## src/rtl/pipe_hazard_ctrl_pkg.sv

```systemverilog
// Shared types and constants for the pipeline hazard sequencer:
// FSM state encoding and the canned control-word patterns per stage.
package pipe_hazard_ctrl_pkg;

  localparam int REG_AW_DEF = 5;

  typedef enum logic [1:0] {
    ST_RUN      = 2'd0,
    ST_MEM_WAIT = 2'd1,
    ST_ERR      = 2'd2
  } state_e;

  // One bit per pipeline-register control, MSB first as listed.
  typedef struct packed {
    logic pc_we;
    logic if_id_we;
    logic id_ex_we;
    logic ex_mem_we;
    logic mem_wb_we;
    logic if_id_flush;
    logic id_ex_flush;
    logic mem_wb_bubble;
  } ctrl_t;

  localparam ctrl_t CTRL_IDLE     = 8'b0000_0000;
  localparam ctrl_t CTRL_RUN      = 8'b1111_1000;
  localparam ctrl_t CTRL_BRANCH   = 8'b1111_1110;
  localparam ctrl_t CTRL_LOAD_USE = 8'b0011_1010;
  // Freeze lets MEM/WB drain a NOP so a stale writeback is never repeated.
  localparam ctrl_t CTRL_FREEZE   = 8'b0000_1001;

  function automatic ctrl_t run_ctrl(input logic branch_taken, input logic load_use);
    ctrl_t c;
    if (branch_taken) begin
      c = CTRL_BRANCH;
    end else if (load_use) begin
      c = CTRL_LOAD_USE;
    end else begin
      c = CTRL_RUN;
    end
    return c;
  endfunction

endpackage

```

## src/rtl/pipe_hazard_ctrl_if.sv

```systemverilog
// Bundle of hazard inputs from the datapath and stage-register controls back to it.
interface pipe_hazard_ctrl_if #(
  parameter int REG_AW = 5,
  parameter int CNT_W  = 32
);
  logic [REG_AW-1:0] id_rs;
  logic [REG_AW-1:0] id_rt;
  logic              id_uses_rs;
  logic              id_uses_rt;
  logic              ex_memread;
  logic [REG_AW-1:0] ex_wa;
  logic              branch_taken;
  logic              mem_req;
  logic              mem_ready;

  logic              pc_we;
  logic              if_id_we;
  logic              id_ex_we;
  logic              ex_mem_we;
  logic              mem_wb_we;
  logic              if_id_flush;
  logic              id_ex_flush;
  logic              mem_wb_bubble;
  logic              mem_timeout;
  logic [CNT_W-1:0]  stall_cnt;

  modport master (
    output id_rs, id_rt, id_uses_rs, id_uses_rt, ex_memread, ex_wa,
           branch_taken, mem_req, mem_ready,
    input  pc_we, if_id_we, id_ex_we, ex_mem_we, mem_wb_we,
           if_id_flush, id_ex_flush, mem_wb_bubble, mem_timeout, stall_cnt
  );

  modport slave (
    input  id_rs, id_rt, id_uses_rs, id_uses_rt, ex_memread, ex_wa,
           branch_taken, mem_req, mem_ready,
    output pc_we, if_id_we, id_ex_we, ex_mem_we, mem_wb_we,
           if_id_flush, id_ex_flush, mem_wb_bubble, mem_timeout, stall_cnt
  );
endinterface

```

## src/rtl/pipe_hazard_ctrl_load_use_detect.sv

```systemverilog
// Pure combinational load-use compare between the ID sources and the load in EX.
module load_use_detect
  import pipe_hazard_ctrl_pkg::*;
#(
  parameter int REG_AW = REG_AW_DEF
) (
  input  logic [REG_AW-1:0] id_rs,
  input  logic [REG_AW-1:0] id_rt,
  input  logic              id_uses_rs,
  input  logic              id_uses_rt,
  input  logic              ex_memread,
  input  logic [REG_AW-1:0] ex_wa,
  output logic              load_use
);

  logic rs_hit_s;
  logic rt_hit_s;

  // Register 0 is hardwired, so a load targeting it never creates a hazard.
  assign rs_hit_s = id_uses_rs && (id_rs == ex_wa);
  assign rt_hit_s = id_uses_rt && (id_rt == ex_wa);
  assign load_use = ex_memread && (ex_wa != {REG_AW{1'b0}}) && (rs_hit_s || rt_hit_s);

endmodule

```

## src/rtl/pipe_hazard_ctrl.sv

```systemverilog
// Pipeline sequencer: stage-register enables/flushes from hazard inputs,
// memory-wait FSM with timeout, and a saturating stall-cycle counter.
module pipe_hazard_ctrl
  import pipe_hazard_ctrl_pkg::*;
#(
  parameter int REG_AW       = REG_AW_DEF,
  parameter int MEM_WAIT_MAX = 16,
  parameter int CNT_W        = 32
) (
  input  logic             clk,
  input  logic             rst,
  pipe_hazard_ctrl_if.slave bus
);

  localparam int                WAIT_W     = $clog2(MEM_WAIT_MAX + 1);
  localparam logic [WAIT_W-1:0] WAIT_MAX_C = WAIT_W'(MEM_WAIT_MAX);
  localparam logic [CNT_W-1:0]  CNT_MAX_C  = {CNT_W{1'b1}};

  state_e             state_r;
  logic [WAIT_W-1:0]  wait_cnt_r;
  logic [CNT_W-1:0]   stall_cnt_r;
  logic               mem_timeout_r;
  logic               load_use_s;
  logic               mem_stall_s;
  ctrl_t              ctrl_s;

  load_use_detect #(
    .REG_AW (REG_AW)
  ) u_load_use_detect (
    .id_rs      (bus.id_rs),
    .id_rt      (bus.id_rt),
    .id_uses_rs (bus.id_uses_rs),
    .id_uses_rt (bus.id_uses_rt),
    .ex_memread (bus.ex_memread),
    .ex_wa      (bus.ex_wa),
    .load_use   (load_use_s)
  );

  assign mem_stall_s = bus.mem_req && !bus.mem_ready;

  // Zero-latency control word from current state and hazard inputs.
  always_comb begin
    ctrl_s = CTRL_IDLE;
    if (rst) begin
      ctrl_s = CTRL_IDLE;
    end else begin
      case (state_r)
        ST_RUN: begin
          if (mem_stall_s) begin
            ctrl_s = CTRL_FREEZE;
          end else begin
            ctrl_s = run_ctrl(bus.branch_taken, load_use_s);
          end
        end
        ST_MEM_WAIT: begin
          if (bus.mem_ready) begin
            ctrl_s = run_ctrl(bus.branch_taken, load_use_s);
          end else begin
            ctrl_s = CTRL_FREEZE;
          end
        end
        ST_ERR:  ctrl_s = CTRL_FREEZE;
        default: ctrl_s = CTRL_FREEZE;
      endcase
    end
  end

  // Memory-wait FSM, timeout flag and stall counter.
  always_ff @(posedge clk or posedge rst) begin
    if (rst) begin
      state_r       <= ST_RUN;
      wait_cnt_r    <= {WAIT_W{1'b0}};
      stall_cnt_r   <= {CNT_W{1'b0}};
      mem_timeout_r <= 1'b0;
    end else begin
      if (!ctrl_s.pc_we && (stall_cnt_r != CNT_MAX_C)) begin
        stall_cnt_r <= stall_cnt_r + CNT_W'(1);
      end
      case (state_r)
        ST_RUN: begin
          if (mem_stall_s) begin
            state_r    <= ST_MEM_WAIT;
            wait_cnt_r <= WAIT_W'(1);
          end
        end
        ST_MEM_WAIT: begin
          if (bus.mem_ready) begin
            state_r    <= ST_RUN;
            wait_cnt_r <= {WAIT_W{1'b0}};
          end else if (wait_cnt_r < WAIT_MAX_C) begin
            wait_cnt_r <= wait_cnt_r + WAIT_W'(1);
          end else begin
            state_r       <= ST_ERR;
            mem_timeout_r <= 1'b1;
          end
        end
        ST_ERR: begin
          state_r <= ST_ERR;
        end
        default: begin
          state_r    <= ST_RUN;
          wait_cnt_r <= {WAIT_W{1'b0}};
        end
      endcase
    end
  end

  assign bus.pc_we         = ctrl_s.pc_we;
  assign bus.if_id_we      = ctrl_s.if_id_we;
  assign bus.id_ex_we      = ctrl_s.id_ex_we;
  assign bus.ex_mem_we     = ctrl_s.ex_mem_we;
  assign bus.mem_wb_we     = ctrl_s.mem_wb_we;
  assign bus.if_id_flush   = ctrl_s.if_id_flush;
  assign bus.id_ex_flush   = ctrl_s.id_ex_flush;
  assign bus.mem_wb_bubble = ctrl_s.mem_wb_bubble;
  assign bus.mem_timeout   = mem_timeout_r;
  assign bus.stall_cnt     = stall_cnt_r;

endmodule

```

## src/flat_wrapper.sv

```systemverilog
// flat-port wrapper written by rule: the top's interface ports become plain ports
module pipe_hazard_ctrl_flat import pipe_hazard_ctrl_pkg::*;
#(
  parameter int REG_AW       = REG_AW_DEF,
  parameter int MEM_WAIT_MAX = 16,
  parameter int CNT_W        = 32
)
  (clk, rst, bus_id_rs, bus_id_rt, bus_id_uses_rs, bus_id_uses_rt, bus_ex_memread, bus_ex_wa, bus_branch_taken, bus_mem_req, bus_mem_ready, bus_pc_we, bus_if_id_we, bus_id_ex_we, bus_ex_mem_we, bus_mem_wb_we, bus_if_id_flush, bus_id_ex_flush, bus_mem_wb_bubble, bus_mem_timeout, bus_stall_cnt);
  pipe_hazard_ctrl_if #(.REG_AW(REG_AW), .CNT_W(CNT_W)) bus_i ();
  input  logic clk;
  input  logic rst;
  input wire logic [$bits(bus_i.id_rs)-1:0] bus_id_rs;
  input wire logic [$bits(bus_i.id_rt)-1:0] bus_id_rt;
  input wire logic [$bits(bus_i.id_uses_rs)-1:0] bus_id_uses_rs;
  input wire logic [$bits(bus_i.id_uses_rt)-1:0] bus_id_uses_rt;
  input wire logic [$bits(bus_i.ex_memread)-1:0] bus_ex_memread;
  input wire logic [$bits(bus_i.ex_wa)-1:0] bus_ex_wa;
  input wire logic [$bits(bus_i.branch_taken)-1:0] bus_branch_taken;
  input wire logic [$bits(bus_i.mem_req)-1:0] bus_mem_req;
  input wire logic [$bits(bus_i.mem_ready)-1:0] bus_mem_ready;
  output wire logic [$bits(bus_i.pc_we)-1:0] bus_pc_we;
  output wire logic [$bits(bus_i.if_id_we)-1:0] bus_if_id_we;
  output wire logic [$bits(bus_i.id_ex_we)-1:0] bus_id_ex_we;
  output wire logic [$bits(bus_i.ex_mem_we)-1:0] bus_ex_mem_we;
  output wire logic [$bits(bus_i.mem_wb_we)-1:0] bus_mem_wb_we;
  output wire logic [$bits(bus_i.if_id_flush)-1:0] bus_if_id_flush;
  output wire logic [$bits(bus_i.id_ex_flush)-1:0] bus_id_ex_flush;
  output wire logic [$bits(bus_i.mem_wb_bubble)-1:0] bus_mem_wb_bubble;
  output wire logic [$bits(bus_i.mem_timeout)-1:0] bus_mem_timeout;
  output wire logic [$bits(bus_i.stall_cnt)-1:0] bus_stall_cnt;
  assign bus_i.id_rs = bus_id_rs;
  assign bus_i.id_rt = bus_id_rt;
  assign bus_i.id_uses_rs = bus_id_uses_rs;
  assign bus_i.id_uses_rt = bus_id_uses_rt;
  assign bus_i.ex_memread = bus_ex_memread;
  assign bus_i.ex_wa = bus_ex_wa;
  assign bus_i.branch_taken = bus_branch_taken;
  assign bus_i.mem_req = bus_mem_req;
  assign bus_i.mem_ready = bus_mem_ready;
  assign bus_pc_we = bus_i.pc_we;
  assign bus_if_id_we = bus_i.if_id_we;
  assign bus_id_ex_we = bus_i.id_ex_we;
  assign bus_ex_mem_we = bus_i.ex_mem_we;
  assign bus_mem_wb_we = bus_i.mem_wb_we;
  assign bus_if_id_flush = bus_i.if_id_flush;
  assign bus_id_ex_flush = bus_i.id_ex_flush;
  assign bus_mem_wb_bubble = bus_i.mem_wb_bubble;
  assign bus_mem_timeout = bus_i.mem_timeout;
  assign bus_stall_cnt = bus_i.stall_cnt;
  pipe_hazard_ctrl #(.REG_AW(REG_AW), .MEM_WAIT_MAX(MEM_WAIT_MAX), .CNT_W(CNT_W)) u_core (.clk(clk), .rst(rst), .bus(bus_i));
endmodule
```

## config.mk

```make
export PLATFORM = asap7
export DESIGN_NAME = pipe_hazard_ctrl_flat
export DESIGN_NICKNAME = d
export VERILOG_FILES = /design/src/rtl/pipe_hazard_ctrl_pkg.sv /design/src/rtl/pipe_hazard_ctrl_if.sv /design/src/rtl/pipe_hazard_ctrl_load_use_detect.sv /design/src/rtl/pipe_hazard_ctrl.sv /design/src/flat_wrapper.sv
export SDC_FILE = /design/constraint.sdc
export NUM_CORES = 1
export LEC_CHECK = 0
export BUFFER_PORTS_ARGS = -buffer_cell BUFx2_ASAP7_75t_R
export CORE_MARGIN = 1
export CORE_UTILIZATION = 50
export CORNER = TC
export CTS_CLUSTER_SIZE = 40
export DETAILED_ROUTE_END_ITERATION = 10
export PLACE_DENSITY = 0.76
export SYNTH_ARGS = -nofsm -noshare
export SYNTH_HDL_FRONTEND = slang
export SYNTH_SLANG_ARGS = --single-unit
```

## constraint.sdc

```tcl
# times in ps, capacitances in fF
create_clock -name clk -period 435 [get_ports clk]
set_clock_uncertainty 15 [all_clocks]
set_input_delay 0 -clock clk [delete_from_list [all_inputs] [get_ports clk]]
set_output_delay 0 -clock clk [all_outputs]
set_load 1 [all_outputs]
```

## asap7_excerpts/config.mk

```make
# From asap7/config.mk (excerpt)
# The design's config.mk overrides what is set with ?=.
export DONT_USE_CELLS          = *x1p*_ASAP7* *xp*_ASAP7*
export DONT_USE_CELLS          += SDF* ICG*
export MIN_ROUTING_LAYER       ?= M2
export MIN_CLK_ROUTING_LAYER   ?= M4
export MAX_ROUTING_LAYER       ?= M7
```

## asap7_excerpts/tech.lef

```lef
# From asap7/lef/asap7_tech_1x_201209.lef (excerpt)
LAYER M2
  TYPE ROUTING ;
  DIRECTION HORIZONTAL ;
  WIDTH 0.018 ;
  PITCH 0.045 0.036 ;
END M2
LAYER M3
  TYPE ROUTING ;
  DIRECTION VERTICAL ;
  PITCH 0.036 ;
  WIDTH 0.018 ;
END M3
LAYER M4
  TYPE ROUTING ;
  DIRECTION HORIZONTAL ;
  PITCH 0.048 ;
  WIDTH 0.024 ;
END M4
LAYER M5
  TYPE ROUTING ;
  DIRECTION VERTICAL ;
  PITCH 0.048 ;
  WIDTH 0.024 ;
END M5
LAYER M6
  TYPE ROUTING ;
  DIRECTION HORIZONTAL ;
  PITCH 0.064 ;
  WIDTH 0.032 ;
END M6
LAYER M7
  TYPE ROUTING ;
  DIRECTION VERTICAL ;
  PITCH 0.064 ;
  WIDTH 0.032 ;
  TYPE ROUTING ;
  DIRECTION VERTICAL ;
END M7
# From asap7/lef/asap7sc7p5t_28_R_1x_220121a.lef (excerpt)
SITE asap7sc7p5t
  CLASS CORE ;
  SIZE 0.054 BY 0.270 ;
END asap7sc7p5t
```

## asap7_excerpts/setRC.tcl

```tcl
# From asap7/setRC.tcl (excerpt)
# Resistance in kohm and capacitance in fF, per um of wire. Final timing uses extracted values instead.
set_layer_rc -layer M2 -resistance 4.62311E-02 -capacitance 1.84542E-01
set_layer_rc -layer M3 -resistance 3.63251E-02 -capacitance 1.53955E-01
set_layer_rc -layer M4 -resistance 2.03083E-02 -capacitance 1.89434E-01
set_layer_rc -layer M5 -resistance 1.93005E-02 -capacitance 1.71593E-01
set_layer_rc -layer M6 -resistance 1.18619E-02 -capacitance 1.76146E-01
set_layer_rc -layer M7 -resistance 1.25311E-02 -capacitance 1.47030E-01
set_wire_rc -signal -resistance 3.23151E-02 -capacitance 1.73323E-01
set_wire_rc -clock -resistance 5.13971E-02 -capacitance 1.44549E-01
```

## asap7_excerpts/cells.lib

```liberty
/* An excerpt, not the whole library; the values are those that the flow read. It holds, for a
   selection of cell families, the type with the most total area after synthesis of the first run.
   Some cells of the worst setup path after layout of the first run are included. Delay tables are
   given for some arcs of that path. All files have the units and conditions of the first. Other
   cells, attributes and tables are omitted. */
/* asap7/lib/NLDM/asap7sc7p5t_INVBUF_RVT_TT_nldm_220122.lib.gz */
library (asap7sc7p5t_INVBUF_RVT_TT_nldm_211120) {
  delay_model : table_lookup;
  capacitive_load_unit (1,ff);
  leakage_power_unit : "1pW";
  time_unit : "1ps";
  voltage_unit : "1V";
  nom_temperature : 25;
  nom_voltage : 0.7;
  operating_conditions (PVT_0P7V_25C) {
    process : 1;
    temperature : 25;
    voltage : 0.7;
  }
  cell (INVx1_ASAP7_75t_R) {
    area : 0.04374;
    leakage_power () {
      value : 51.1588;
    }
    pin (Y) {
      direction : output;
      function : "!A";
      max_capacitance : 46.08;
    }
    pin (A) {
      direction : input;
      capacitance : 0.619928;
    }
  }
}
/* asap7/lib/NLDM/asap7sc7p5t_OA_RVT_TT_nldm_211120.lib.gz */
library (asap7sc7p5t_OA_RVT_TT_nldm_211120) {
  cell (OAI21x1_ASAP7_75t_R) {
    area : 0.11664;
    leakage_power () {
      value : 140.085;
    }
    pin (Y) {
      direction : output;
      function : "(!A1 * !A2) + (!B)";
      max_capacitance : 46.08;
    }
    pin (A1) {
      direction : input;
      capacitance : 1.1124;
    }
    pin (A2) {
      direction : input;
      capacitance : 0.952497;
    }
    pin (B) {
      direction : input;
      capacitance : 1.25069;
    }
  }
}
/* asap7/lib/NLDM/asap7sc7p5t_SEQ_RVT_TT_nldm_220123.lib */
library (asap7sc7p5t_SEQ_RVT_TT_nldm_220123) {
  cell (DFFASRHQNx1_ASAP7_75t_R) {
    area : 0.37908;
    leakage_power () {
      value : 288.555;
    }
    pin (QN) {
      direction : output;
      function : "IQN";
      max_capacitance : 46.08;
    }
    pin (CLK) {
      direction : input;
      capacitance : 0.462899;
    }
    pin (D) {
      direction : input;
      capacitance : 0.561679;
    }
    pin (RESETN) {
      direction : input;
      capacitance : 0.73979;
    }
    pin (SETN) {
      direction : input;
      capacitance : 1.07945;
    }
    ff (IQN,IQNN) {
      clear : "!SETN";
      clocked_on : "CLK";
      next_state : "!D";
      preset : "!RESETN";
    }
  }
}
/* asap7/lib/NLDM/asap7sc7p5t_SIMPLE_RVT_TT_nldm_211120.lib.gz */
library (asap7sc7p5t_SIMPLE_RVT_TT_nldm_211120) {
  lu_table_template (delay_template_7x7_x1) {
    variable_1 : input_net_transition;
    variable_2 : total_output_net_capacitance;
  }
  cell (NOR2x2_ASAP7_75t_R) {
    area : 0.1458;
    pin (Y) {
      direction : output;
      function : "(!A * !B)";
      max_capacitance : 92.16;
      timing () {
        related_pin : "A";
        timing_sense : negative_unate;
        timing_type : combinational;
        cell_rise (delay_template_7x7_x1) {
          index_1 ("5, 10, 20, 40, 80, 160, 320");
          index_2 ("1.44, 2.88, 5.76, 11.52, 23.04, 46.08, 92.16");
          values ( \
            "9.42473, 12.3153, 18.0024, 29.2776, 51.7681, 96.7169, 186.599", \
            "10.9319, 13.8412, 19.5567, 30.8409, 53.3391, 98.3042, 188.183", \
            "13.3093, 16.5588, 22.3175, 33.6461, 56.1678, 101.148, 191.059", \
            "16.4824, 20.3832, 27.1956, 38.9716, 61.5099, 106.616, 196.553", \
            "20.5685, 25.7308, 34.2541, 48.2989, 72.3096, 117.356, 207.345", \
            "25.0246, 32.1889, 43.6669, 61.4673, 90.4907, 138.681, 228.939", \
            "29.5983, 39.4457, 55.1439, 79.2723, 115.73, 174.693, 270.315" \
          );
        }
      }
    }
    pin (A) {
      direction : input;
      capacitance : 1.93079;
    }
    pin (B) {
      direction : input;
      capacitance : 2.05083;
    }
  }
  cell (OR3x1_ASAP7_75t_R) {
    area : 0.08748;
    leakage_power () {
      value : 98.7865;
    }
    pin (Y) {
      direction : output;
      function : "(A) + (B) + (C)";
      max_capacitance : 46.08;
    }
    pin (A) {
      direction : input;
      capacitance : 0.591509;
    }
    pin (B) {
      direction : input;
      capacitance : 0.553062;
    }
    pin (C) {
      direction : input;
      capacitance : 0.553348;
    }
  }
  cell (OR5x1_ASAP7_75t_R) {
    area : 0.11664;
    pin (Y) {
      direction : output;
      function : "(A) + (B) + (C) + (D) + (E)";
      max_capacitance : 46.08;
      timing () {
        related_pin : "D";
        timing_sense : positive_unate;
        timing_type : combinational;
        cell_rise (delay_template_7x7_x1) {
          index_1 ("5, 10, 20, 40, 80, 160, 320");
          index_2 ("0.72, 1.44, 2.88, 5.76, 11.52, 23.04, 46.08");
          values ( \
            "18.7959, 22.1289, 28.1979, 39.8212, 62.7061, 108.199, 199.035", \
            "20.4572, 23.7878, 29.8556, 41.4814, 64.3629, 109.865, 200.695", \
            "24, 27.2971, 33.3466, 44.9717, 67.8689, 113.367, 204.204", \
            "30.0556, 33.3638, 39.4424, 51.0871, 73.9836, 119.507, 210.341", \
            "38.3837, 41.773, 47.9241, 59.5969, 82.4331, 128.097, 218.945", \
            "49.7009, 53.3111, 59.5281, 71.1815, 94.0921, 139.768, 230.658", \
            "64.1359, 68.2793, 74.7956, 86.46, 109.356, 154.896, 245.968" \
          );
        }
      }
    }
    pin (A) {
      direction : input;
      capacitance : 0.516661;
    }
    pin (B) {
      direction : input;
      capacitance : 0.469667;
    }
    pin (C) {
      direction : input;
      capacitance : 0.468006;
    }
    pin (D) {
      direction : input;
      capacitance : 0.468636;
    }
    pin (E) {
      direction : input;
      capacitance : 0.505944;
    }
  }
  cell (XNOR2x1_ASAP7_75t_R) {
    area : 0.17496;
    leakage_power () {
      value : 232.348;
    }
    pin (Y) {
      direction : output;
      function : "(A * B) + (!A * !B)";
      max_capacitance : 46.08;
    }
    pin (A) {
      direction : input;
      capacitance : 1.51956;
    }
    pin (B) {
      direction : input;
      capacitance : 1.51635;
    }
  }
}
```

---- After elaboration in Yosys (flattened, before gate mapping) ----
Cells that the tools add are included.
cells by class
  $add $sub $neg .......................... 2
  order comparisons ....................... 1
  eq/ne operators ......................... 8
  multiplexer cells ....................... 14
  bitwise operators ....................... 3
  reductions and logical operators ........ 14
operators with widths
  operator                                                                  number
  8-bit 2-to-1 mux                                                          5
  32-bit by 1-bit adder with 32-bit output (second input constant)          1
  32-bit inequality test (second input constant)                            1
  8-bit one-hot mux with 2 select lines                                     1
  5-bit 2-to-1 mux                                                          3
  5-bit one-hot mux with 3 select lines                                     1
  5-bit == test                                                             2
  1-bit logical AND                                                         6
  2-bit 2-to-1 mux                                                          3
  2-bit one-hot mux with 3 select lines                                     1
  3-bit AND reduction                                                       2
  5-bit by 1-bit adder with 5-bit output (second input constant)            1
  5-bit < comparator (second input constant)                                1
  5-bit nonzero test                                                        1
  3-bit by 2-bit inequality test with 1-bit output (second input constant)  1
  3-bit inequality test (second input constant)                             1
  1-bit NOT                                                                 3
  2-bit by 1-bit == test with 1-bit output (second input constant)          1
  2-bit == test (second input constant)                                     1
  1-bit zero test                                                           2
  2-bit zero test                                                           1
  2-bit by 1-bit inequality test with 1-bit output (second input constant)  1
  2-bit AND reduction                                                       1
  1-bit logical OR                                                          1
storage, ports and cells
  flip-flop bits (word level) ............. 40
  input bits .............................. 23
  logic and storage cells ................. 46

---- Logic depth before layout (Yosys ltp) ----
Gate-level depths: netlist of the first run.
  word-level depth ........................ 11
  mapped depth ............................ 9
  mapped depth without buffers ............ 7

---- Hierarchy ----
From an unflattened synthesis of the first run, not the netlist that was laid out.
second synthesis, totals
  cell total of the unflattened synthesis .. 233
  area total of the unflattened synthesis .. 33.694 sq um
modules (own cells, without submodules)
  module            instances  cells each  area an instance (sq um)  sequential area each (sq um)
  pipe_hazard_ctrl  1          217         31.464                    15.163
  load_use_detect   1          16          2.231                     0.000

---- Worst setup path after synthesis of the first run ----
OpenSTA, ideal clock, no wires.
  path type ............................... register to register
  start ................................... reg u_core.stall_cnt_r[1] (netlist: u_core.bus.stall_cnt[1])
  end ..................................... reg u_core.stall_cnt_r[25] (netlist: u_core.bus.stall_cnt[25])
  library setup time ...................... 25.2 ps
  data arrival time ....................... 375.1 ps
  required time ........................... 394.8 ps
  slack ................................... 19.6 ps
  cell stages (with the launch flop) ...... 10
  period minus slack after synthesis ...... 415.4 ps
  cell sequence ........................... DFFASRHQNx1 > OR5x1 > OR4x1 > OR4x1 > BUFx6f > NOR2x2 > AO211x2 > BUFx4f > OR3x1 > XNOR2x1
on the way
  word-level cells in the longest chain between the ends .. 2
  elaborated cells on any way between the ends .. 3
  classes of those cells .................. add/sub: 1; eq/ne: 1; reduce/logical: 1
RTL lines
  what                                                                              line                    RTL
  start: declaration                                                                pipe_hazard_ctrl.sv:21  logic [CNT_W-1:0] stall_cnt_r;
  start signal: assignment                                                          pipe_hazard_ctrl.sv:73  stall_cnt_r <= {CNT_W{1'b0}};
  start signal: assignment                                                          pipe_hazard_ctrl.sv:77  stall_cnt_r <= stall_cnt_r + CNT_W'(1);
  branches (longest 2 deep; another with 32-bit by 1-bit adder with 32-bit output)  -
Parallel ways; which one is timed is not known.
A chain may end at the register's enable or synchronous reset.

---- Worst setup path in the final report of the first run ----
  start ................................... reg u_core.stall_cnt_r[4] (netlist: u_core.bus.stall_cnt[4])
  end ..................................... reg u_core.stall_cnt_r[23] (netlist: u_core.bus.stall_cnt[23])
The elaborated chain is that of the path after synthesis.

---- The excerpt's cells in the synthesized netlist of the first run ----
instances and area
  cell type                      number  area of all instances (sq um)
  DFFASRHQNx1                    40      15.163
  XNOR2x1                        14      2.449
  OR3x1                          23      2.012
  INVx1                          44      1.925
  OAI21x1                        10      1.166
  OR5x1                          6       0.700
  NOR2x2                         1       0.146
  types not in the excerpt (22)  88      9.798
  total                          226     33.359

---- Slew, load and delay along the final worst setup path of the first run ----
Extracted parasitics: loads include the wires, and delays are computed at the effective capacitance, not at the whole load.
start of the path
  path type ............................... register to register
  launch clock arrival .................... 51.6 ps
arc by arc
  cell type    timing arc  edge in and out  wire delay to the input (ps)  input slew (ps)  fanout  output load (fF)  cell delay (ps)  arrival at the output (ps)
  DFFASRHQNx1  CLK -> QN   rise -> fall     0.0                           33.4             3       2.53              73.8             125.5
  OR5x1        C -> Y      fall -> fall     0.2                           36.1             5       3.85              64.8             190.4
  OR4x1        D -> Y      fall -> fall     0.5                           39.7             2       1.55              47.4             238.4
  OR4x1        C -> Y      fall -> fall     0.2                           20.7             2       2.72              49.0             287.6
  NOR2x2       A -> Y      fall -> rise     0.2                           28.6             1       1.00              13.6             301.4
  AO211x2      C -> Y      rise -> rise     0.1                           13.8             28      22.20             63.8             365.3
  OR5x1        D -> Y      rise -> rise     5.9                           111.7            1       1.09              44.6             415.8
  XNOR2x2      B -> Y      rise -> rise     0.1                           16.2             1       0.71              24.0             439.8
at the end point
  data arrival time ....................... 439.9 ps
  required time ........................... 458.4 ps
  slack ................................... 18.5 ps

==> results of run 1 <==
[worst paths after layout]
kind | start | end | depth (start not counted)
worst max-delay path | u_core.bus.stall_cnt[4] | u_core.bus.stall_cnt[23] | 7
min in group asynchronous | rst | u_core.state_r[1] | 5
worst min-delay path | bus_mem_ready | u_core.wait_cnt_r[4] | 5
max in group asynchronous | rst | u_core.bus.stall_cnt[15] | 5
worst min register to register | u_core.bus.stall_cnt[11] | u_core.bus.stall_cnt[11] | 1
worst max register to register | u_core.bus.stall_cnt[4] | u_core.bus.stall_cnt[23] | 7
[layout by cell type (no fill, tap or decap), types with 10 or more instances in the layout]
cell         instances
BUFx2               79
BUFx3               10
DFFASRHQNx1         40
INVx1               44
OA21x2              11
OAI21x1             10
OR3x1               23
OR4x1               14
TIEHIx1             40
XNOR2x1             14
XNOR2x2             10
[kinds of logic (layout without fill, tap and decap cells)]
logic type	after synthesis	in the layout	synth area share [%]
buffers and inverters	53	134	8.35
XOR/XNOR	29	29	14.6
other	1	40	0.131
AO/OA/AOI/OAI	38	38	12.9
AND/OR/NAND/NOR	65	65	18.6
flip-flops	40	40	45.5
[cell type report]
cell class | count | area share [%]
sequential | 40 | 35.5
inverter | 44 | 4.50
tap | 58 | 3.96
tie | 40 | 4.09
clock buffer | 7 | 1.50
multi-input combinational | 132 | 36.0
timing repair buffer | 83 | 14.5
[timing repair]
action / CTS / global route
gates resized for setup: 0 / 0
endpoints found under the hold margin: 48 / 0
hold buffers: 10 / 0
[critical path, stage by stage (launching register included)]
cell	delay, ps
DFFASRHQNx1	74
OR5x1	65
OR4x1	47
OR4x1	49
NOR2x2	14
AO211x2	64
OR5x1	45
XNOR2x2	24
[registers in the layout (all words and copies together) (netlist names)]
register	flops
u_core.wait_cnt_r	5
u_core.state_r	2
u_core.bus.stall_cnt	32
u_core.bus.mem_timeout	1
[per-stage QoR]
| stage | hold slack (ps) | total power [mW] | utilization, % | instance area [sq um] |
|---|---|---|---|---|
| detailed placement | 26.2 | 0.230 | 65.2 | 41.4 |
| global placement | 25.1 | 0.230 | 65.2 | 41.4 |
| finish | 6.40 | 0.285 | 67.4 | 42.7 |
| CTS | 3.39 | 0.287 | 67.4 | 42.7 |
| floorplan | -9.45 | 0.197 | - | 35.1 |
| global route | 3.91 | 0.296 | 67.4 | 42.7 |
[per-layer routing]
layer  GRT usage (%)  up-vias  routed length, microns  share of wire [%]
M4              4.55       29                      79                 14
M3              14.3      140                     278                 49
M2              14.8     1306                     191                 33
M7                 0        -                       0                  0
M1                 -      919                       -                  -
M6                 0        0                       0                  0
M5              2.14        0                      24                4.2
[power by group through the flow]
| stage | sequential (mW) | combinational (mW) | clock, mW |
|---|---|---|---|
| floorplan | 0.131 | 0.0665 | 0 |
| global placement | 0.127 | 0.103 | 0 |
| detailed placement | 0.127 | 0.104 | 0 |
| CTS | 0.124 | 0.106 | 0.0574 |
| global route | 0.125 | 0.111 | 0.0607 |
| finish | 0.123 | 0.105 | 0.0565 |
==> results.txt, run 1 <==
----------------------------------------------------
[Placement]
  Port buffer count ... 63
  Cell total after placement ... 387
  Final RePlAce weighted congestion ... between 0.5 and 0.6
  Setup slack at placement ... between 15 and 20 ps
  Sum of net half-perimeters after detailed placement ... 459 microns

[Layout]
  Non-filler cells in the finished layout ... ~400
  Fillers ... ~360
  Layout cell share with drive strength beyond 1 ... a little over a third
  Sequential standard cell area ... 15.2 sq um
  Post-layout nets ... between 300 and 400
  Area taken by multi-input logic gates ... around 15 sq um
  Antenna Cells ... 0
  Area growth from synthesis to layout ... 28.1%

[Power]
  Combinational Power Share ... roughly 37%
  Highest ir drop seen on vdd ... 1.78 mV
  Leakage Power ... 32.0 nW
  Int Power ... 0.189 mW
  Clock network fraction of total power ... between 15 and 20%
  Portion of total power attributed to sequential cells ... a little over two fifths
  Net switching component of the power ... 0.0963 mW
  Power per unit of standard cell area ... approximately 6700 nW/um^2
  Net switching fraction of the power ... about 34%

[Yosys]
  Yosys warning total ... 1
  Ys flop type ... DFFASRHQNx1
  Fraction of registers with async set/reset ... 100%
  Share of Yosys cell area claimed by the top area cell type ... 45.5%
  Number of instances in the synthesized netlist ... 226
  Area contributors post-synth ... DFFASRHQNx1 45%, XNOR2x1 7.3%, OR3x1 6.0%, INVx1 5.8%, XNOR2x2 4.8%
  Sequential share of the synthesized area ... a little under half
  Cell area after technology mapping ... between 30 and 40 sq um
  Most frequent cell after synthesis ... INVx1
  Number of unique standard cell types used by synthesis ... 29
  Commonest cells in the synthesized netlist ... 44 x INVx1, 40 x DFFASRHQNx1, 23 x OR3x1
  Leading area contributor after synthesis ... DFFASRHQNx1
  Flop and latch count out of synthesis ... 40
  Avg Inst Size Synth ... between 0.1 and 0.15 sq um

[Worst setup path]
  Required time at the worst-slack endpoint ... 458 ps
  Setup slack on the worst flop-to-flop path ... between 15 and 20 ps
  Kind of end point of the critical path ... flip-flop
  Element type at the critical path start ... flip-flop
  CP arrival ... around 440 ps
  Crit path max fanout ... 28
  Worst setup path class ... flip-flop to flip-flop

[Drt]
  Antenna viol nets, final ... 0
  Number of iterations in the first detailed-routing pass ... 4
  Final routed wirelength across all metal layers ... approximately 570 microns
  Drt wl/cell ... 1.42 microns
  Vias ... approximately 2400
  Remaining routing DRC violations ... 0
  Avg Vias per Cell ... approximately 5.9
  First DRT Iteration DRCs ... 55

[Die]
  Number of standard-cell rows in the floorplan ... 29
  Total die area ... about 100 sq um
  Width of the die ... 10.2 microns
  Overall die height ... 10.2 microns
  Initial standard-cell utilization of the core ... 52.6%
  Ports ... 64
  Placeable core region ... roughly 63 sq um

[Clock tree]
  Source-to-sink clock delay at the later pin of the worst-skew pair ... roughly 53 ps
  Clock tree root driver cell ... BUFx2
  Buffer levels on the longest clock path ... 2
  Clk sink count ... 40
  Cts bufs inserted ... 5
  CTS tree ... done
  H-tree level count ... 2
  # Post-CTS Setup Buffers ... 0
  Register clock-pin slew on the reported worst setup and hold paths ... roughly 34 ps

[STA]
  Final max-slew violation count ... 0
  Fmax ... ~2400 MHz
  Time the worst path needs with I/O delays and setup ... ~420 ps
  RSZ-0062 raised after global routing ... false
  Pin slew with the least headroom to its limit ... between 100 and 150 ps
  Final setup slack of the worst path ... 18.5 ps
  Final Cycle Share ... between 90% and 100%
  Total Neg Setup Slack ... 0 ps
  Remaining max-slew budget at the tightest pin ... about three fifths
  Final number of hold-violating endpoints ... 0
  Final setup violating endpoints ... 0

[Global route]
  Vias in the first global route ... approximately 2300
  Total grt overflow ... 0
  Wire length of the first global-routing pass ... between 900 and 1000 microns
  Largest net degree at the start of global routing ... 42
  Global router's overall resource usage ... under 10%

[Status]
  Status ... finished, final reports clean

[Min path]
  Worst min-delay path category ... input pin to flip-flop

[Flow run]
  Max Cap Violations ... 0

----------------------------------------------------
Power figures use the tool's default switching activity.
==> run 2, diff against run 1 <==
Settings changed: MAX_ROUTING_LAYER from default to M5.
==> results.txt, run 2 (same netlist as run 1, synthesis figures left out) <==
----------------------------------------------------
[Global route]
  Vias in the first global route ... 2444
  Global router's overall resource usage ... roughly a tenth
  Largest net degree at the start of global routing ... 42
  Total grt overflow ... 0
  Wire length of the first global-routing pass ... 1040 microns

[Clock tree]
  CTS tree ... done
  Clk sink count ... 40
  Register clock-pin slew on the reported worst setup and hold paths ... approximately 34 ps
  # Post-CTS Setup Buffers ... 0
  Cts bufs inserted ... 5
  H-tree level count ... 2
  Clock tree root driver cell ... BUFx2
  Cts hold-fix bufs ... 10
  Buffer levels on the longest clock path ... 2
  Number of resized instances in the post-cts repair step ... 0
  Source-to-sink clock delay at the later pin of the worst-skew pair ... 53 ps

[STA]
  Final number of hold-violating endpoints ... 0
  Pin slew with the least headroom to its limit ... between 100 and 150 ps
  Remaining max-slew budget at the tightest pin ... approximately three fifths
  Total Neg Setup Slack ... 0 ps
  Fmax ... 2390 MHz
  Final setup violating endpoints ... 0
  Final max-slew violation count ... 0
  Final Cycle Share ... ~96%
  Final setup slack of the worst path ... about 16 ps
  Time the worst path needs with I/O delays and setup ... 419 ps
  RSZ-0062 raised after global routing ... false

[Placement]
  Setup slack at placement ... ~22 ps
  Port buffer count ... 63
  Sum of net half-perimeters after detailed placement ... 480 microns
  Post-place instance area ... approximately 42 sq um
  Final RePlAce weighted congestion ... 0.555

[Drt]
  Remaining routing DRC violations ... 0
  Final routed wirelength across all metal layers ... about 610 microns
  Vias ... 2368
  Antenna viol nets, final ... 0
  Drt wl/cell ... roughly 1.5 microns
  First DRT Iteration DRCs ... 30
  Avg Vias per Cell ... between 5 and 6
  Number of iterations in the first detailed-routing pass ... 2

[Die]
  Initial standard-cell utilization of the core ... between 50% and 60%
  Placeable core region ... roughly 63 sq um
  Total die area ... 103 sq um
  Overall die height ... around 10 microns
  Number of standard-cell rows in the floorplan ... 29
  Ports ... between 60 and 70
  Width of the die ... 10.2 microns

[Layout]
  Post-route standard cell area excluding fillers ... around 43 sq um
  Post-layout nets ... approximately 370
  Area growth from synthesis to layout ... 28.6%
  Layout cell share with drive strength beyond 1 ... 36.8%
  Number of flip-flops in the largest register ... 32
  Most common library cell in the layout ignoring fill and taps ... BUFx2
  Antenna Cells ... 0
  Commonest non-fill, non-tap cells in the layout ... 79 x BUFx2, 44 x INVx1, 40 x DFFASRHQNx1, 40 x TIEHIx1, 23 x OR3x1

[Worst setup path]
  Cell depth of the worst flop-to-flop path ... 7
  Worst setup path class ... flip-flop to flip-flop
  Crit path max fanout ... 27
  Kind of end point of the critical path ... flip-flop
  CP arrival ... between 400 and 500 ps
  Element type at the critical path start ... flip-flop
  Required time at the worst-slack endpoint ... 457 ps

[Flow run]
  Max Cap Violations ... 0

[Min path]
  Hold Path Stages ... 5
  Worst min-delay path category ... input pin to flip-flop

[Power]
  Power per unit of standard cell area ... 6680 nW/um^2
  Highest ir drop seen on vdd ... between 1.5 and 2 mV
  Leakage Power ... 32.4 nW

[Status]
  Status ... finished, final reports clean

----------------------------------------------------
-- run 2: path summary, 6_finish.rpt --
check / from / end / slack (ps)
setup reg to reg: u_core.bus.stall_cnt[4] / u_core.bus.stall_cnt[23] / 16
setup / recovery: u_core.bus.stall_cnt[4] / u_core.bus.stall_cnt[23] / 16
hold / removal: bus_mem_ready / u_core.wait_cnt_r[4] / 6
hold reg to reg: u_core.bus.stall_cnt[19] / u_core.bus.stall_cnt[19] / 49
min in group asynchronous: rst / u_core.state_r[1] / 6
max in group asynchronous: rst / u_core.bus.stall_cnt[23] / 360
-- run 2: worst max-delay path: stages (launching register included) --
cell	delay, ps
DFFASRHQNx1	74
OR5x1	66
OR4x1	48
OR4x1	49
NOR2x2	13
AO211x2	63
OR5x1	44
XNOR2x2	24
-- run 2: routing by layer --
metal	track usage, %	up-vias	share of wire (%)	routed length, microns
M1	-	922	-	-
M3	16.6	143	50	304
M7	-	-	0	0
M4	3.02	29	9.1	55
M5	2.10	0	3.8	23
M2	16.4	1274	37	222
M6	-	0	0	0
-- run 2: layout make-up --
class	count	area, sq um
fill	355	20.5
multi-input combinational	132	15.4
sequential	40	15.2
timing repair buffer	85	6.37
inverter	44	1.92
tie	40	1.75
tap	58	1.69
clock buffer	7	0.642
-- run 2: power breakdown --
| part | total [mW] | internal, mW | switching [mW] |
|---|---|---|---|
| Sequential | 0.124 | 0.109 | 0.0150 |
| Clock | 0.0569 | 0.0236 | 0.0333 |
| Combinational | 0.106 | 0.0566 | 0.0495 |
| Total | 0.287 | 0.189 | 0.0977 |
-- run 2: per-stage QoR --
stage	std cells	power, mW	hold slack (ps)	utilization, %
floorplan	265	0.197	-9.45	-
global placement	389	0.230	25.2	65.5
detailed placement	389	0.231	25.8	65.5
CTS	406	0.289	2.27	67.7
global route	406	0.298	3.75	67.7
finish	406	0.287	5.74	67.7
==> run 3, diff against run 2 <==
Settings changed: CTS_CLUSTER_SIZE 40 to default, SYNTH_HIERARCHICAL from default to 1, SYNTH_MINIMUM_KEEP_SIZE from default to 0.
==> results.txt, run 3 <==
----------------------------------------------------
[Worst setup path]
  Critical path's top delay family ... simple AND/OR/NAND/NOR gates
  Kind of end point of the critical path ... flip-flop
  CP arrival ... ~420 ps
  Worst setup path class ... flip-flop to flip-flop
  Cell with the biggest individual delay on the critical path ... DFFASRHQNx1
  Slowest Stage Delay on Critical Path ... ~80 ps
  Critical path, cell by cell ... OR4x1 -> OR5x1 -> NOR2x1 -> AO21x1 -> BUFx3 -> OR3x1 -> XNOR2x2
  Crit path max fanout ... 21
  Element type at the critical path start ... flip-flop
  Crit path buffers/inverters ... 1
  Required time at the worst-slack endpoint ... ~460 ps

[Drt]
  Avg Vias per Cell ... roughly 6.2
  Final routed wirelength across all metal layers ... around 620 microns
  First DRT Iteration DRCs ... 36
  Vias ... 2515
  Drt wl/cell ... approximately 1.5 microns
  Antenna viol nets, final ... 0
  Remaining routing DRC violations ... 0
  Number of iterations in the first detailed-routing pass ... 3

[Yosys]
  Cell area after technology mapping ... between 30 and 40 sq um
  Flop and latch count out of synthesis ... 40
  Number of instances in the synthesized netlist ... 233
  Ys flop type ... DFFASRHQNx1
  Sequential share of the synthesized area ... about 45%
  Leading area contributor after synthesis ... DFFASRHQNx1
  Area contributors post-synth ... DFFASRHQNx1 45%, XNOR2x2 13%, OR4x1 7.0%, INVx1 5.5%, OAI21x1 4.5%
  Fraction of registers with async set/reset ... between 90% and 100%
  Share of Yosys cell area claimed by the top area cell type ... ~45%
  Number of unique standard cell types used by synthesis ... 24
  Commonest cells in the synthesized netlist ... 42 x INVx1, 40 x DFFASRHQNx1, 28 x XNOR2x2
  Most frequent cell after synthesis ... INVx1
  Avg Inst Size Synth ... between 0.1 and 0.15 sq um
  Yosys warning total ... 34

[Power]
  Combinational Power Share ... 10.2%
  Leakage Power ... approximately 37 nW
  Highest ir drop seen on vdd ... ~1.3 mV
  Clock network fraction of total power ... between 30% and 40%
  Power per unit of standard cell area ... roughly 3700 nW/um^2
  Total power consumption of the routed design ... ~0.16 mW
  Net switching fraction of the power ... between 20% and 30%
  Net switching component of the power ... around 0.045 mW
  Int Power ... 0.113 mW
  Portion of total power attributed to sequential cells ... roughly half

[Placement]
  Post-place instance area ... between 40 and 50 sq um
  Port buffer count ... 63
  Sum of net half-perimeters after detailed placement ... just under 500 microns
  Cell total after placement ... 389
  Final RePlAce weighted congestion ... around 0.6

[Global route]
  Largest net degree at the start of global routing ... 43
  Global router's overall resource usage ... 10.2%
  Total grt overflow ... 0
  Wire length of the first global-routing pass ... between 1000 and 1500 microns
  Vias in the first global route ... between 2000 and 2500

[Clock tree]
  CTS tree ... done
  Clk sink count ... 40
  # Post-CTS Setup Buffers ... 0
  Register clock-pin slew on the reported worst setup and hold paths ... 40 ps
  Cts bufs inserted ... 5
  Buffer levels on the longest clock path ... 2
  Clock tree root driver cell ... BUFx2
  Source-to-sink clock delay at the later pin of the worst-skew pair ... approximately 54 ps
  H-tree level count ... 2

[Min path]
  Worst min-delay path category ... input pin to asynchronous set/reset pin

[Die]
  Number of standard-cell rows in the floorplan ... 30
  Total die area ... about 100 sq um
  Initial standard-cell utilization of the core ... between 50% and 60%
  Ports ... 64
  Overall die height ... slightly above 10 microns
  Placeable core region ... approximately 66 sq um
  Width of the die ... 10.2 microns

[Layout]
  Fillers ... between 300 and 400
  Layout cell share with drive strength beyond 1 ... 38.8%
  Most common library cell in the layout ignoring fill and taps ... BUFx2
  Antenna Cells ... 0
  Non-filler cells in the finished layout ... ~410
  Area taken by multi-input logic gates ... ~16 sq um
  Number of flip-flops in the largest register ... 32
  Post-route standard cell area excluding fillers ... 42.6 sq um
  Area growth from synthesis to layout ... 26.4%
  Sequential standard cell area ... between 15 and 20 sq um
  Commonest non-fill, non-tap cells in the layout ... 76 x BUFx2, 42 x INVx1, 40 x DFFASRHQNx1, 40 x TIEHIx1, 28 x XNOR2x2
  Post-layout nets ... between 300 and 400

[Flow run]
  Max Cap Violations ... 0

[STA]
  Time the worst path needs with I/O delays and setup ... approximately 400 ps
  Fmax ... roughly 2500 MHz
  Final Cycle Share ... between 90 and 100%
  Remaining max-slew budget at the tightest pin ... about 60%
  Total Neg Setup Slack ... 0 ps
  Final number of hold-violating endpoints ... 0
  Final max-slew violation count ... 0
  Pin slew with the least headroom to its limit ... roughly 130 ps
  RSZ-0062 raised after global routing ... false
  Final setup violating endpoints ... 0

[Status]
  Status ... finished, final reports clean

----------------------------------------------------
## run 3: cell count changes after synthesis, moves of 5 or more
| cell | delta |
|---|---|
| AND2x2 | +7 |
| AND4x1 | +5 |
| NOR2x1 | -6 |
| OA21x2 | -5 |
| OR3x1 | -9 |
| OR4x1 | +9 |
| XNOR2x1 | -11 |
| XNOR2x2 | +18 |
| XOR2x2 | -5 |
## run 3: logic make-up after synthesis
family | share of synthesized area [%]
flip-flops | 45.0
other | 0.130
AND/OR/NAND/NOR | 22.5
XOR/XNOR | 14.9
buffers and inverters | 7.31
AO/OA/AOI/OAI | 10.1
## run 3: metrics by stage
step / util (%) / hold WS (ps) / setup WS, ps
after detailed placement: 62.5 / 26.5 / 45.7
after floorplan: - / -9.45 / 61.1
after global routing: 64.5 / 6.34 / 27.0
after CTS: 64.5 / 5.06 / 39.4
final: 64.5 / 3.34 / 34.7
after global placement: 62.5 / 26.3 / 55.0
## run 3: layout make-up
cell class	count	share of cell area, %
clock inverters	2	0.376
multi-input cells	142	37.6
tie cells	40	4.11
clock buffers	6	1.33
repair buffers	73	12.6
flip-flops and latches	40	35.6
inverters	42	4.31
well taps	60	4.11
## run 3: repair_timing
| item | in CTS | in global routing |
|---|---|---|
| hold buffers | 8 | 0 |
| hold endpoints to repair | 46 | 0 |
| resized for setup | 0 | 0 |
## run 3: power by group through the flow
stage               sequential, mW  clock, mW  combinational, mW
floorplan                   0.0852          0            0.00959
global placement            0.0850          0             0.0150
detailed placement          0.0850          0             0.0152
CTS                         0.0819     0.0611             0.0161
global route                0.0818     0.0640             0.0172
finish                      0.0819     0.0604             0.0162
## run 3: worst reg2reg max path: cells and delay by family, from the launching register on
family / cells / stage delay (ps)
xor+xnor: 1 / 26
simple gates: 4 / 184
compound gates: 1 / 35
buf+inv: 1 / 46
flops: 1 / 80
## run 3: worst paths after layout
| kind | start | to | slack (ps) | cells after the start |
|---|---|---|---|---|
| setup / recovery | u_core/bus.stall_cnt[2] | u_core/bus.stall_cnt[6] | 35 | 7 |
| hold / removal | rst | u_core/wait_cnt_r[0] | 3 | 5 |
| setup reg to reg | u_core/bus.stall_cnt[2] | u_core/bus.stall_cnt[6] | 35 | 7 |
| hold reg to reg | u_core/bus.mem_timeout | u_core/bus.mem_timeout | 40 | 1 |
| max in group asynchronous | rst | u_core/bus.stall_cnt[27] | 360 | 5 |
| min in group clk | bus_mem_ready | u_core/state_r[0] | 9 | 6 |
## run 3: layer usage
metal,up-vias,part of all wire [%],track usage [%],routed length [microns]
M2,1366,36,16.2,222
M3,143,51,16.5,318
M7,-,0,-,0
M5,0,6.3,3.29,39
M6,0,0,-,0
M4,44,7.1,2.40,44
M1,962,-,-,-
